==> src/rtl/drive_mode_ctrl_pkg.sv <==
// Shared encodings for the tracking-robot mode controller: mode and camera
// sub-state enums, drive command codes, camera direction codes and the
// active-low seven-segment glyphs (bit order gfedcba) used for mode letters.
package drive_mode_pkg;

  typedef enum logic [1:0] {
    MODE_IDLE = 2'd0,
    MODE_CAM  = 2'd1,
    MODE_IR   = 2'd2
  } mode_t;

  typedef enum logic [1:0] {
    CAM_SEARCH = 2'd0,
    CAM_FOLLOW = 2'd1,
    CAM_PAUSE  = 2'd3
  } cam_state_t;

  // Drive command codes; forward speed level k is DRV_SPEED0 + k.
  localparam int unsigned DRV_STOP   = 0;
  localparam int unsigned DRV_LEFT   = 1;
  localparam int unsigned DRV_RIGHT  = 2;
  localparam int unsigned DRV_SPEED0 = 3;

  localparam logic [2:0] DIR_LEFT   = 3'b001;
  localparam logic [2:0] DIR_RIGHT  = 3'b010;
  localparam logic [2:0] DIR_CENTRE = 3'b011;

  localparam logic [6:0] GLYPH_I = 7'b1111001;
  localparam logic [6:0] GLYPH_D = 7'b0100001;
  localparam logic [6:0] GLYPH_C = 7'b1000110;
  localparam logic [6:0] GLYPH_A = 7'b0001000;
  localparam logic [6:0] GLYPH_R = 7'b0101111;

  // Saturate a requested speed level to the highest level that exists.
  function automatic int unsigned clamp_speed(input int unsigned k, input int unsigned n);
    return (k >= n) ? (n - 1) : k;
  endfunction

endpackage

==> src/rtl/drive_mode_ctrl_pulse_stretcher.sv <==
// Stretches a one-cycle trigger into a pulse RESET_PULSE cycles wide.
// The counter comes out of reset loaded, so the output is high throughout
// reset and for RESET_PULSE cycles after release. A retrigger reloads the
// counter, so back-to-back triggers produce one continuous pulse.
module pulse_stretcher #(
  parameter  int unsigned RESET_PULSE = 4,
  localparam int unsigned CNT_W       = $clog2(RESET_PULSE + 1)
) (
  input  logic clk_i,
  input  logic rst_i,
  input  logic trig_i,
  output logic pulse_o
);

  logic [CNT_W-1:0] cnt_q, cnt_d;

  // Reload on trigger, otherwise count down to zero and hold.
  always_comb begin
    cnt_d = cnt_q;
    if (trig_i) begin
      cnt_d = CNT_W'(RESET_PULSE);
    end else if (cnt_q != '0) begin
      cnt_d = cnt_q - 1'b1;
    end
  end

  // Pulse counter register.
  always_ff @(posedge clk_i or posedge rst_i) begin
    if (rst_i) begin
      cnt_q <= CNT_W'(RESET_PULSE);
    end else begin
      cnt_q <= cnt_d;
    end
  end

  assign pulse_o = (cnt_q != '0);

endmodule

==> src/rtl/drive_mode_ctrl.sv <==
// Top-level mode controller for the tracking robot. Selects IDLE / CAM / IR
// from IR remote codes, runs the camera tracking sub-FSM and issues a
// registered drive command plus a stretched sub-reset on every state change.
//
// state      | meaning
// -----------+-----------------------------------------------------------
// MODE_IDLE  | robot stopped, waiting for a mode code
// MODE_CAM   | camera tracking, sub-state below applies
// MODE_IR    | manual driving from remote codes
// CAM_SEARCH | spin right looking for the target, bounded by search timer
// CAM_FOLLOW | steer toward target; LOST_HOLD misses fall back to SEARCH
// CAM_PAUSE  | stopped; outside CAM, or search timed out (CODE_CAM re-arms)
module drive_mode_ctrl
  import drive_mode_pkg::*;
#(
  parameter  int unsigned NUM_SPEEDS     = 3,
  parameter  logic [7:0]  CODE_CAM       = 8'h0F,
  parameter  logic [7:0]  CODE_IR        = 8'h13,
  parameter  logic [7:0]  CODE_IDLE      = 8'h10,
  parameter  logic [7:0]  CODE_FWD       = 8'h18,
  parameter  logic [7:0]  CODE_LEFT      = 8'h08,
  parameter  logic [7:0]  CODE_RIGHT     = 8'h5A,
  parameter  logic [7:0]  CODE_STOP      = 8'h1C,
  parameter  int unsigned LOST_HOLD      = 1_000_000,
  parameter  int unsigned SEARCH_TIMEOUT = 250_000_000,
  parameter  int unsigned RESET_PULSE    = 4,
  localparam int unsigned SPD_W          = (NUM_SPEEDS > 1) ? $clog2(NUM_SPEEDS) : 1,
  localparam int unsigned DRV_W          = $clog2(NUM_SPEEDS + 3)
) (
  input  logic             clk_50,
  input  logic             reset,
  input  logic             ir_valid,
  input  logic [7:0]       ir_code,
  input  logic             orange_detected,
  input  logic [2:0]       cam_direction,
  input  logic [SPD_W-1:0] speed,
  output logic [1:0]       mode,
  output logic [1:0]       cam_state,
  output logic [DRV_W-1:0] drive_cmd,
  output logic             sub_reset,
  output logic [6:0]       hex7,
  output logic [6:0]       hex6
);

  localparam int unsigned LOST_W = $clog2(LOST_HOLD + 1);
  localparam int unsigned TMR_W  = $clog2(SEARCH_TIMEOUT + 1);

  localparam logic [DRV_W-1:0]  CMD_STOP    = DRV_W'(DRV_STOP);
  localparam logic [DRV_W-1:0]  CMD_LEFT    = DRV_W'(DRV_LEFT);
  localparam logic [DRV_W-1:0]  CMD_RIGHT   = DRV_W'(DRV_RIGHT);
  localparam logic [DRV_W-1:0]  CMD_SPD0    = DRV_W'(DRV_SPEED0);
  localparam logic [DRV_W-1:0]  CMD_SPD_MAX = DRV_W'(DRV_SPEED0 + NUM_SPEEDS - 1);
  localparam logic [LOST_W-1:0] LOST_LAST   = LOST_W'(LOST_HOLD - 1);
  localparam logic [TMR_W-1:0]  TMR_LAST    = TMR_W'(SEARCH_TIMEOUT - 1);

  mode_t             mode_q, mode_d;
  cam_state_t        cam_q, cam_d;
  logic [LOST_W-1:0] lost_q, lost_d;
  logic [TMR_W-1:0]  tmr_q, tmr_d;
  logic [DRV_W-1:0]  man_q, man_d;
  logic [DRV_W-1:0]  drv_q, drv_d;
  logic [6:0]        hex7_q, hex7_d, hex6_q, hex6_d;
  logic              hit_cam, hit_ir, hit_idle;
  logic              state_change;

  assign hit_cam  = ir_valid && (ir_code == CODE_CAM);
  assign hit_ir   = ir_valid && (ir_code == CODE_IR);
  assign hit_idle = ir_valid && (ir_code == CODE_IDLE);

  // Mode selection from qualified remote codes; anything else keeps the mode.
  always_comb begin
    mode_d = mode_q;
    if (hit_cam) begin
      mode_d = MODE_CAM;
    end else if (hit_ir) begin
      mode_d = MODE_IR;
    end else if (hit_idle) begin
      mode_d = MODE_IDLE;
    end
  end

  // Camera sub-state, judged against the mode we are moving into so that a
  // mode-change code always beats a same-cycle detection event.
  always_comb begin
    cam_d = cam_q;
    if (mode_d != MODE_CAM) begin
      cam_d = CAM_PAUSE;
    end else if (mode_q != MODE_CAM) begin
      cam_d = CAM_SEARCH;
    end else if (hit_cam && (cam_q == CAM_PAUSE)) begin
      cam_d = CAM_SEARCH;
    end else begin
      case (cam_q)
        CAM_SEARCH: begin
          if (orange_detected) begin
            cam_d = CAM_FOLLOW;
          end else if (tmr_q == TMR_LAST) begin
            cam_d = CAM_PAUSE;
          end
        end
        CAM_FOLLOW: begin
          if (!orange_detected && (lost_q == LOST_LAST)) begin
            cam_d = CAM_SEARCH;
          end
        end
        default: cam_d = cam_q;
      endcase
    end
  end

  // Search timer and lost counter only advance while staying in their state,
  // which also clears them on every entry.
  always_comb begin
    tmr_d  = ((cam_q == CAM_SEARCH) && (cam_d == CAM_SEARCH)) ? tmr_q + 1'b1 : '0;
    lost_d = ((cam_q == CAM_FOLLOW) && (cam_d == CAM_FOLLOW) && !orange_detected)
             ? lost_q + 1'b1 : '0;
  end

  // Manual command in IR mode; forward steps up through the speed levels and
  // saturates at the top one.
  always_comb begin
    man_d = man_q;
    if ((mode_d != MODE_IR) || (mode_q != MODE_IR)) begin
      man_d = CMD_STOP;
    end else if (ir_valid) begin
      if (ir_code == CODE_LEFT) begin
        man_d = CMD_LEFT;
      end else if (ir_code == CODE_RIGHT) begin
        man_d = CMD_RIGHT;
      end else if (ir_code == CODE_STOP) begin
        man_d = CMD_STOP;
      end else if (ir_code == CODE_FWD) begin
        if (man_q < CMD_SPD0) begin
          man_d = CMD_SPD0;
        end else if (man_q >= CMD_SPD_MAX) begin
          man_d = CMD_SPD_MAX;
        end else begin
          man_d = man_q + 1'b1;
        end
      end
    end
  end

  // Drive command from next-state values so it lands with the state change.
  always_comb begin
    drv_d = CMD_STOP;
    case (mode_d)
      MODE_IR: drv_d = man_d;
      MODE_CAM: begin
        case (cam_d)
          CAM_SEARCH: drv_d = CMD_RIGHT;
          CAM_FOLLOW: begin
            case (cam_direction)
              DIR_LEFT:   drv_d = CMD_LEFT;
              DIR_RIGHT:  drv_d = CMD_RIGHT;
              DIR_CENTRE: drv_d = DRV_W'(DRV_SPEED0 + clamp_speed(32'(speed), NUM_SPEEDS));
              default:    drv_d = CMD_STOP;
            endcase
          end
          default: drv_d = CMD_STOP;
        endcase
      end
      default: drv_d = CMD_STOP;
    endcase
  end

  // Mode letters for the two leftmost displays.
  always_comb begin
    hex7_d = GLYPH_I;
    hex6_d = GLYPH_D;
    case (mode_d)
      MODE_CAM: begin
        hex7_d = GLYPH_C;
        hex6_d = GLYPH_A;
      end
      MODE_IR: begin
        hex7_d = GLYPH_I;
        hex6_d = GLYPH_R;
      end
      default: begin
        hex7_d = GLYPH_I;
        hex6_d = GLYPH_D;
      end
    endcase
  end

  // State, counters and registered outputs.
  always_ff @(posedge clk_50 or posedge reset) begin
    if (reset) begin
      mode_q <= MODE_IDLE;
      cam_q  <= CAM_PAUSE;
      lost_q <= '0;
      tmr_q  <= '0;
      man_q  <= CMD_STOP;
      drv_q  <= CMD_STOP;
      hex7_q <= GLYPH_I;
      hex6_q <= GLYPH_D;
    end else begin
      mode_q <= mode_d;
      cam_q  <= cam_d;
      lost_q <= lost_d;
      tmr_q  <= tmr_d;
      man_q  <= man_d;
      drv_q  <= drv_d;
      hex7_q <= hex7_d;
      hex6_q <= hex6_d;
    end
  end

  assign state_change = (mode_d != mode_q) || (cam_d != cam_q);

  pulse_stretcher #(
    .RESET_PULSE(RESET_PULSE)
  ) u_sub_reset (
    .clk_i  (clk_50),
    .rst_i  (reset),
    .trig_i (state_change),
    .pulse_o(sub_reset)
  );

  assign mode      = mode_q;
  assign cam_state = cam_q;
  assign drive_cmd = drv_q;
  assign hex7      = hex7_q;
  assign hex6      = hex6_q;

endmodule

==> config.mk <==
export PLATFORM = ihp-sg13g2
export DESIGN_NAME = drive_mode_ctrl
export DESIGN_NICKNAME = d
export VERILOG_FILES = /design/src/rtl/drive_mode_ctrl_pkg.sv /design/src/rtl/drive_mode_ctrl_pulse_stretcher.sv /design/src/rtl/drive_mode_ctrl.sv
export SDC_FILE = /design/constraint.sdc
export NUM_CORES = 1
export LEC_CHECK = 0
export ABC_CLOCK_PERIOD_IN_PS = 2600
export BUFFER_PORTS_ARGS = -buffer_cell sg13g2_buf_2
export CORE_UTILIZATION = 25
export DETAILED_ROUTE_END_ITERATION = 12
export GPL_ROUTABILITY_DRIVEN = 1
export PLACE_DENSITY = 0.48
export SKIP_CTS_REPAIR_TIMING = 1
export SLEW_MARGIN = 0
export SYNTH_ARGS = -nofsm -noshare
export SYNTH_HDL_FRONTEND = slang
export SYNTH_SLANG_ARGS = --single-unit
==> constraint.sdc <==
create_clock -name clk_50 -period 2.6 [get_ports clk_50]
set_clock_uncertainty 0.05 [all_clocks]
set_input_delay 0.52 -clock clk_50 [delete_from_list [all_inputs] [get_ports clk_50]]
set_output_delay 0.52 -clock clk_50 [all_outputs]
set_load 0.005 [all_outputs]
==> impl_metrics.json, run 1 <==
{
  "dominant_cell_by_count_in_the_synthesized_netlist": "dfrbpq_1",
  "detailedRoute.firstPassIterationCount": 4,
  "grt_max_degree": 17,
  "clk_pin_slew_ns": 0.03,
  "dieWidth_um": 197,
  "critPathMaxFanout": 7,
  "fin_tns_setup_ns": 0,
  "report.final.slew_viol_count": 0,
  "seq_area_um2": 3180,
  "cts-root-buf": "buf_8",
  "cap_viol_max_count": 0,
  "cts-buffers-inserted": 17,
  "synth_common_cells": "dfrbpq_1 (65), nand2_1 (29), nor2_1 (28), xor2_1 (28), nor2_2 (21)",
  "cts_tree": "done",
  "drc_errors": 0,
  "postSynthCellCount": 391,
  "tightestPinTransition_ns": 0.408,
  "clock.fmax_mhz": 519,
  "boundaryPins": 39,
  "synth.ff_latch_count": 65,
  "timing.final.crit_period_ns": 1.93,
  "grtUsageTotal_pct": 3.96,
  "layout_worst_path_cycle_share_pct": 74.0,
  "wl_metal3_um": 5120,
  "gp_routability_congestion": 0.444,
  "port_buffers": 35,
  "peakVddDrop_uv": 4490,
  "clock-sinks": 65,
  "drtAntennaViolNets": 0,
  "num-fill-cells": 1720,
  "worst_ep_arrival_time_ns": 2.04,
  "ys_top_cells_by_area": "dfrbpq_1 (48%), xor2_1 (6.2%), xnor2_1 (4.0%), nor2_2 (3.5%), nand2_1 (3.2%)",
  "critical_path.reg2reg.endpoint": "lost_q[7]$_DFF_PP0_",
  "leakage_nw": 1160,
  "crit_path_end_kind": "register",
  "multi_input_comb_area_um2": 3080,
  "netlist-cell-type-count": 33,
  "biggest_area_consumer_among_synthesized_cells": "dfrbpq_1",
  "setup_repair_after_global_routing_missed_its_margin": "no",
  "finalSetupViolCount": 0,
  "failed_checks": "fanout limit",
  "power_density_nw_per_um2": 360,
  "tap-cell-count": 0,
  "holdCritPathClass": "reg -> reg",
  "crit_required_ns": 2.72,
  "r2r_slack_ns": 0.67,
  "core_region_area_um2": 25700,
  "synth.cell_area_um2": 6600,
  "routed_via_density": 6.07,
  "clkLatencyLatePin_ns": 0.29,
  "grt_antenna_before_repair": 0,
  "design.final.nets": 466,
  "grt.overflow.total": 0,
  "die_y_um": 197,
  "synth-main-ff-cell": "dfrbpq_1",
  "number_of_global_route_vias_before_repair": 2962,
  "wire_length_the_detailed_router_placed_on_metal2_um": 5600,
  "dr_total_vias": 2804,
  "hold_violations": 0,
  "grt_pass1_wl_um": 17900,
  "pins_over_their_fanout_limit": 1,
  "dr.first_iter.drc_count": 126,
  "hold_path_depth": 1,
  "status": "finished with violations",
  "highest_signal_layer": "Metal4",
  "drt-wirelength-per-cell_um": 23.5,
  "reg2regPathDepth": 8,
  "seq_area_frac_synth_pct": 48.3,
  "initial_core_util_pct": 25.7,
  "min_from": "u_sub_reset.cnt_q[0]$_DFFE_PP0P_",
  "post_route_cells_drive_above_1_share_pct": 20.6,
  "critical_path.startpoint_type": "register",
  "antenna_cells": 0,
  "post_detailed_placement_half_perimeter_wirelength_um": 8240,
  "worst_r2r_startpoint": "tmr_q[15]$_DFF_PP0_",
  "die_footprint_um2": 39000,
  "worst_hold_path.endpoint": "u_sub_reset.cnt_q[0]$_DFFE_PP0P_",
  "worst_slew_margin_rel_pct": 83.7,
  "detail_route.wirelength_um": 10900,
  "syn_to_final_growth_pct": 16.6,
  "yosysWarningCount": 1,
  "critical_setup_path_kind": "reg -> reg",
  "cts.path.max_buffers": 2,
  "metal4_wirelength_um": 130,
  "postSynthAreaPerCell_um2": 16.9,
  "yosysTopAreaCellShare_pct": 48.3,
  "cts.htree.levels": 4,
  "std_cell_rows": 42,
  "final_core_util_pct": 29.9
}
-- sequential cells by signal, summed over array words and instances, names as in the netlist --
| register | cells |
|---|---|
| tmr_q | 28 |
| lost_q | 20 |
| drive_cmd | 3 |
| man_q | 3 |
| u_sub_reset.cnt_q | 3 |
| cam_state | 2 |
| hex6 | 2 |
| hex7 | 2 |
| mode | 2 |
-- metrics by stage --
| stage | hold WS, ns | power [mW] | std cells | setup WS, ns | area (um2) |
|---|---|---|---|---|---|
| 2_1_floorplan | 0.217 | 1.43 | 392 | 0.685 | 6600 |
| 3_3_place_gp | 0.238 | 1.46 | 430 | 0.490 | 6860 |
| 3_5_place_dp | 0.233 | 1.46 | 430 | 0.468 | 6860 |
| 4_1_cts | 0.243 | 2.79 | 462 | 0.608 | 7690 |
| 5_1_grt | 0.272 | 2.85 | 462 | 0.457 | 7690 |
| 6_report | 0.242 | 2.76 | 462 | 0.675 | 7690 |
-- cell type report --
| cell class | instances | area share [%] |
|---|---|---|
| clock buffers | 17 | 9.75 |
| multi-input cells | 289 | 40.1 |
| tie cells | 3 | 0.283 |
| clock inverters | 15 | 1.06 |
| flip-flops and latches | 65 | 41.4 |
| inverters | 17 | 1.20 |
| repair buffers | 56 | 6.18 |
-- worst max-delay path: stages, from the launching register on --
cell and delay (ns):
dfrbpq_1 0.26, nor2b_1 0.16, nand4_1 0.25, nor4_2 0.20, a221oi_1 0.09, buf_1 0.14, nor4_2 0.30, buf_1 0.21
nor2b_2 0.14
-- report_power, final --
group          internal, mW  total, mW  switching, mW
registers              1.37       1.37        0.00685
clock network         0.936       1.32          0.379
logic                0.0322     0.0764         0.0442
-- how the worst max path moves through the flow --
stage | start | endpoint | cells after the start
CTS | tmr_q[15]$_DFF_PP0_ | lost_q[7]$_DFF_PP0_ | 8
finish | tmr_q[15]$_DFF_PP0_ | lost_q[7]$_DFF_PP0_ | 8
floorplan | reset | cam_state[0]$_DFF_PP1_ | 1
detailed placement | ir_code[1] | lost_q[7]$_DFF_PP0_ | 9
global placement | ir_code[1] | lost_q[0]$_DFF_PP0_ | 9
global route | tmr_q[15]$_DFF_PP0_ | lost_q[0]$_DFF_PP0_ | 8
-- placed cells by master (no fill, tap or decap), types with 6 or more instances in the layout --
cell type / Yosys / layout
nor2_2: 21 / 21
and4_1: 9 / 9
buf_2: 1 / 38
nor4_1: 6 / 6
a21oi_1: 13 / 13
nand2_1: 29 / 29
nor2_1: 28 / 28
xor2_1: 28 / 28
nand3_1: 19 / 19
inv_1: 17 / 32
nor3_1: 8 / 8
nand2b_1: 10 / 10
a21o_1: 7 / 7
dfrbpq_1: 65 / 65
and2_1: 20 / 20
o21ai_1: 16 / 16
nor2b_2: 10 / 10
buf_1: 11 / 18
nand4_1: 14 / 14
buf_16: 0 / 16
nor4_2: 6 / 6
xnor2_1: 18 / 18
nor2b_1: 9 / 9
-- metal layers --
metal / GRT usage [%] / vias up
Metal1: - / 1487
Metal2: 9.07 / 1279
Metal3: 6.88 / 38
Metal4: 0.102 / 0
Metal5: 0 / -
-- kinds of logic after synthesis --
| logic type | Yosys count | synth area share (%) |
|---|---|---|
| other | 2 | 0.220 |
| xor gates and xnor gates | 46 | 10.1 |
| DFF | 65 | 48.3 |
| and+or+nand+nor | 203 | 30.4 |
| buffers and inverters | 35 | 4.76 |
| AOI/OAI and AO/OA | 40 | 6.22 |
Note: power is estimated with default switching activity, not from simulation.
==> inputs of run 2 (changes only) <==
--- a/config.mk
+++ b/config.mk
@@ -5,7 +5,7 @@
 export SDC_FILE = /design/constraint.sdc
 export NUM_CORES = 1
 export LEC_CHECK = 0
-export ABC_CLOCK_PERIOD_IN_PS = 2600
+export ABC_CLOCK_PERIOD_IN_PS = 1900
 export BUFFER_PORTS_ARGS = -buffer_cell sg13g2_buf_2
 export CORE_UTILIZATION = 25
 export DETAILED_ROUTE_END_ITERATION = 12
==> constraint.sdc (replaced) <==
create_clock -name clk_50 -period 1.9 [get_ports clk_50]
set_clock_uncertainty 0.05 [all_clocks]
set_input_delay 0.38 -clock clk_50 [delete_from_list [all_inputs] [get_ports clk_50]]
set_output_delay 0.38 -clock clk_50 [all_outputs]
set_load 0.005 [all_outputs]
==> run 2 against run 1 <==
  * The run still ends with fanout limit unresolved
  * Combinational power grew 41%
  * Worst setup slack worse by 0.44 ns
  * Sequential share of layout area down 0.68 points
  * Clock power up 36%
  * Die area unchanged
  * Flip-flop and latch count unchanged
  * Register-to-register slack lost 0.44 ns
  * Via count rose by 0.25%
  * Worst hold slack improved by 0.015 ns
==> impl_metrics.json, run 2 (synthesis results as in run 1) <==
{
  "number_of_global_route_vias_before_repair": 3003,
  "grt_pass1_wl_um": 18100,
  "die_y_um": 197,
  "critical_path.startpoint_type": "register",
  "clk_pin_slew_ns": 0.03,
  "totalPowerFinal_mw": 3.79,
  "dr_total_vias": 2811,
  "endpoint": "lost_q[14]$_DFF_PP0_",
  "cts_tree": "done",
  "clkLatencyLatePin_ns": 0.29,
  "cts.htree.levels": 4,
  "grtUsageTotal_pct": 4.02,
  "post-place-ws_ns": 0.0659,
  "routed_via_density": 5.91,
  "crit_required_ns": 2.02,
  "hold_violations": 0,
  "hold_path_depth": 1,
  "fin_tns_setup_ns": 0,
  "worst_ep_arrival_time_ns": 1.79,
  "final_common_cell": "dfrbpq_1",
  "setup_repair_after_global_routing_missed_its_margin": "no",
  "post-route-worst-setup-slack_ns": 0.232,
  "antenna_cells": 0,
  "clock-sinks": 65,
  "cts.path.max_buffers": 2,
  "cap_viol_max_count": 0,
  "failed_checks": "fanout limit",
  "syn_to_final_growth_pct": 18.5,
  "cts-root-buf": "buf_8",
  "drt-wirelength-per-cell_um": 22.7,
  "reg2regPathDepth": 9,
  "core_region_area_um2": 25700,
  "holdCritPathClass": "reg -> reg",
  "grt_max_degree": 17,
  "drc_errors": 0,
  "critPathMaxFanout": 7,
  "leakage_nw": 1150,
  "most-common-layout-cells": "dfrbpq_1 (65), buf_2 (41), inv_1 (32)",
  "boundaryPins": 39,
  "gp_routability_congestion": 0.459,
  "worst_r2r_startpoint": "tmr_q[22]$_DFF_PP0_",
  "critical_path.reg2reg.endpoint": "lost_q[14]$_DFF_PP0_",
  "critical_setup_path_kind": "reg -> reg",
  "largest_reg_flops": 28,
  "std_cell_rows": 42,
  "post_route_cells_drive_above_1_share_pct": 21.2,
  "layout_worst_path_cycle_share_pct": 87.8,
  "grt.overflow.total": 0,
  "clock.fmax_mhz": 600,
  "grt_antenna_before_repair": 0,
  "final_core_util_pct": 30.4,
  "r2r_slack_ns": 0.23,
  "crit_path_end_kind": "register",
  "detailedRoute.firstPassIterationCount": 4,
  "port_buffers": 35,
  "cts-buffers-inserted": 17,
  "holdWs_ns": 0.256,
  "registers.top_by_ff_count": "tmr_q",
  "dieWidth_um": 197,
  "tap-cell-count": 0,
  "initial_core_util_pct": 25.7,
  "cp-startpoint": "tmr_q[22]$_DFF_PP0_",
  "worst_slew_margin_rel_pct": 89.5,
  "dr.first_iter.drc_count": 102,
  "drtAntennaViolNets": 0,
  "die_footprint_um2": 39000,
  "detail_route.wirelength_um": 10800,
  "layout_top_registers": "tmr_q (28), lost_q (20)",
  "timing.final.crit_period_ns": 1.67,
  "post_detailed_placement_half_perimeter_wirelength_um": 8250,
  "pins_over_their_fanout_limit": 1,
  "status": "finished with violations",
  "power_density_nw_per_um2": 484,
  "peakVddDrop_uv": 5250,
  "finalSetupViolCount": 0,
  "report.final.slew_viol_count": 0,
  "tightestPinTransition_ns": 0.263,
  "design.final.nets": 480
}
run 2: cell types whose count changed in the layout (fill, tap and decap cells not counted), sizes merged:
cell	previous run	this run
buf	73	87
run 2: where the power goes:
part	switching [mW]	internal [mW]
logic	0.0618	0.0456
clock network	0.518	1.28
registers	0.00988	1.87
total	0.590	3.20
run 2: how the worst min path moves through the flow:
stage / startpoint / end / slack, ns
floorplan: u_sub_reset.cnt_q[0]$_DFFE_PP0P_ / u_sub_reset.cnt_q[0]$_DFFE_PP0P_ / 0.22
global placement: u_sub_reset.cnt_q[0]$_DFFE_PP0P_ / u_sub_reset.cnt_q[0]$_DFFE_PP0P_ / 0.23
detailed placement: lost_q[0]$_DFF_PP0_ / lost_q[0]$_DFF_PP0_ / 0.25
CTS: lost_q[0]$_DFF_PP0_ / lost_q[0]$_DFF_PP0_ / 0.25
global route: ir_valid / man_q[0]$_DFF_PP0_ / 0.26
finish: lost_q[0]$_DFF_PP0_ / lost_q[0]$_DFF_PP0_ / 0.26
run 2: critical path, cell delays in order (launching register included):
cell	delay [ns]
dfrbpq_1	0.21
and4_1	0.19
nand4_1	0.18
nor4_2	0.18
a221oi_1	0.11
buf_2	0.12
nor4_2	0.09
buf_2	0.13
buf_1	0.15
nor2b_2	0.13
run 2: per-layer routing:
layer | routed length (um) | track usage, % | vias up
Metal5 | 0 | 0 | -
Metal4 | 63 | 0 | 0
Metal3 | 5070 | 6.82 | 14
Metal2 | 5690 | 9.49 | 1272
Metal1 | - | - | 1525
run 2: layout make-up:
class | instances | area, um2
tie | 3 | 21.8
inverter | 17 | 92.5
timing repair buffer | 70 | 604
fill | 1729 | 17900
multi-input combinational | 289 | 3080
clock buffer | 17 | 749
sequential | 65 | 3180
clock inverter | 15 | 81.6
run 2: metrics by stage:
| stage | instances | instance area [um2] |
|---|---|---|
| 2_1_floorplan | 392 | 6600 |
| 6_report | 476 | 7820 |
| 4_1_cts | 473 | 7790 |
| 5_1_grt | 476 | 7820 |
| 3_5_place_dp | 441 | 6960 |
| 3_3_place_gp | 441 | 6960 |
==> inputs of run 3 (changes only) <==
--- a/config.mk
+++ b/config.mk
@@ -11,6 +11,7 @@
 export DETAILED_ROUTE_END_ITERATION = 12
 export GPL_ROUTABILITY_DRIVEN = 1
 export PLACE_DENSITY = 0.48
+export REMOVE_ABC_BUFFERS = 1
 export SKIP_CTS_REPAIR_TIMING = 1
 export SLEW_MARGIN = 0
 export SYNTH_ARGS = -nofsm -noshare
==> run 3 against run 2 <==
  * The run still ends with fanout limit unresolved
  * Total power shrank 0.18%
  * Flip-flop and latch count unchanged
  * Combinational power hardly changed
  * Register-to-register slack barely moved
  * Sequential share of layout area increased by 0.30 points
  * Wire length rose by 0.82%
  * Sequential power about the same
  * Global-route usage decreased by 0.12 points
  * Critical endpoint is now drive_cmd[2]$_DFF_PP0_
  * Largest power group unchanged
==> impl_metrics.json, run 3 (synthesis results as in run 1) <==
{
  "status": "finished with violations",
  "failed_checks": "fanout limit",
  "crit_path_end_kind": "register",
  "finalNonFillerCells": 470,
  "clk_pin_slew_ns": 0.03,
  "critPathMaxFanout": 4,
  "drc_errors": 0,
  "clock.fmax_mhz": 600,
  "postLayoutCellArea_um2": 7760,
  "design.final.nets": 474,
  "crit_required_ns": 2.02,
  "leakage_nw": 1160,
  "detailedRoute.firstPassIterationCount": 4,
  "gp_routability_congestion": 0.458,
  "die_y_um": 197,
  "global_routing_metal3_resource_utilization_pct": 6.80,
  "routed_via_density": 5.82,
  "antenna_cells": 0,
  "post_route_cells_drive_above_1_share_pct": 21.1,
  "critical_path.startpoint_type": "register",
  "grt.overflow.total": 0,
  "initial_core_util_pct": 25.7,
  "cts.htree.levels": 4,
  "boundaryPins": 39,
  "detail_route.wirelength_um": 10900,
  "worst_ep_arrival_time_ns": 1.78,
  "holdWs_ns": 0.254,
  "timing.final.crit_period_ns": 1.67,
  "grt_pass1_wl_um": 17500,
  "post_detailed_placement_half_perimeter_wirelength_um": 8400,
  "layout_worst_path_cycle_share_pct": 87.8,
  "tap-cell-count": 0,
  "peakVddDrop_uv": 3190,
  "placement.cell_area_um2": 6930,
  "clkLatencyLatePin_ns": 0.30,
  "dr.first_iter.drc_count": 79,
  "drtAntennaViolNets": 0,
  "setup_repair_after_global_routing_missed_its_margin": "no",
  "cts.path.max_buffers": 2,
  "critical_setup_path_kind": "reg -> reg",
  "grt_max_degree": 17,
  "std_cell_rows": 42,
  "worst_slew_margin_rel_pct": 88.8,
  "grt_util_metal4_pct": 0,
  "finalSetupViolCount": 0,
  "num-fill-cells": 1714,
  "gr-max-usage-layer": "Metal2",
  "grtUsageTotal_pct": 3.89,
  "hold_violations": 0,
  "cts_tree": "done",
  "cap_viol_max_count": 0,
  "drt-wirelength-per-cell_um": 23.2,
  "grt_antenna_before_repair": 0,
  "core_region_area_um2": 25700,
  "tightestPinTransition_ns": 0.282,
  "gr-usage-metal2_pct": 8.97,
  "syn_to_final_growth_pct": 17.6,
  "largest_reg_flops": 28,
  "cts-buffers-inserted": 17,
  "clock-sinks": 65,
  "dieWidth_um": 197,
  "power_density_nw_per_um2": 487,
  "pins_over_their_fanout_limit": 1,
  "placedCellCount": 438,
  "report.final.slew_viol_count": 0,
  "final_core_util_pct": 30.2,
  "dr_total_vias": 2735,
  "most-common-layout-cells": "dfrbpq_1 (65), buf_2 (41), inv_1 (32)",
  "cts-root-buf": "buf_8",
  "port_buffers": 35,
  "number_of_global_route_vias_before_repair": 2898,
  "die_footprint_um2": 39000,
  "holdCritPathClass": "reg -> reg",
  "registers.top_by_ff_count": "tmr_q",
  "final_common_cell": "dfrbpq_1",
  "layout_top_registers": "tmr_q (28), lost_q (20)"
}
-- run 3: changes by cell type in the layout (fill, tap and decap cells not counted), sizes merged --
cell,previous run,this run
buf,87,81
-- run 3: critical path, stage by stage (launching register included) --
cell and delay [ns]:
dfrbpq_1 0.21, and4_1 0.19, nand4_1 0.20, nor4_2 0.17
a221oi_1 0.12, buf_1 0.13, nor4_1 0.23, buf_1 0.14
a21o_1 0.10
-- run 3: final timing paths --
check | start | end | slack [ns] | cells after the start
worst max register to register | tmr_q[22]$_DFF_PP0_ | drive_cmd[2]$_DFF_PP0_ | 0.23 | 8
worst max-delay path | tmr_q[22]$_DFF_PP0_ | drive_cmd[2]$_DFF_PP0_ | 0.23 | 8
worst min register to register | u_sub_reset.cnt_q[0]$_DFFE_PP0P_ | u_sub_reset.cnt_q[0]$_DFFE_PP0P_ | 0.25 | 1
max in group asynchronous | reset | tmr_q[19]$_DFF_PP0_ | 0.96 | 4
min in group asynchronous | reset | tmr_q[0]$_DFF_PP0_ | 0.36 | 2
worst min-delay path | u_sub_reset.cnt_q[0]$_DFFE_PP0P_ | u_sub_reset.cnt_q[0]$_DFFE_PP0P_ | 0.25 | 1
-- run 3: per-layer routing --
| metal | share of wire (%) | routed length (um) |
|---|---|---|
| Metal2 | 52 | 5640 |
| Metal4 | 0.77 | 84 |
| Metal3 | 48 | 5180 |
| Metal5 | 0 | 0 |
-- run 3: report_power, final --
part / internal (mW) / switching [mW] / total [mW]
logic: 0.0447 / 0.0630 / 0.108
registers: 1.87 / 0.00937 / 1.88
clock network: 1.28 / 0.512 / 1.79
-- run 3: layout make-up --
type / count / area, um2 / area share (%)
Clock buffer: 17 / 749 / 9.66
Clock inverter: 15 / 81.6 / 1.05
Inverter: 17 / 92.5 / 1.19
Multi-Input combinational cell: 289 / 3080 / 39.7
Sequential cell: 65 / 3180 / 41.0
Tie cell: 3 / 21.8 / 0.281
Timing Repair Buffer: 64 / 546 / 7.04
-- run 3: stage by stage --
stage	worst slack, ns	total power [mW]	TNS, ns
2_1_floorplan	-0.360	1.95	-9.75
3_3_place_gp	0.161	2.00	0
3_5_place_dp	0.131	2.00	0
4_1_cts	0.165	3.82	0
5_1_grt	0.0168	3.88	0
6_report	0.233	3.78	0
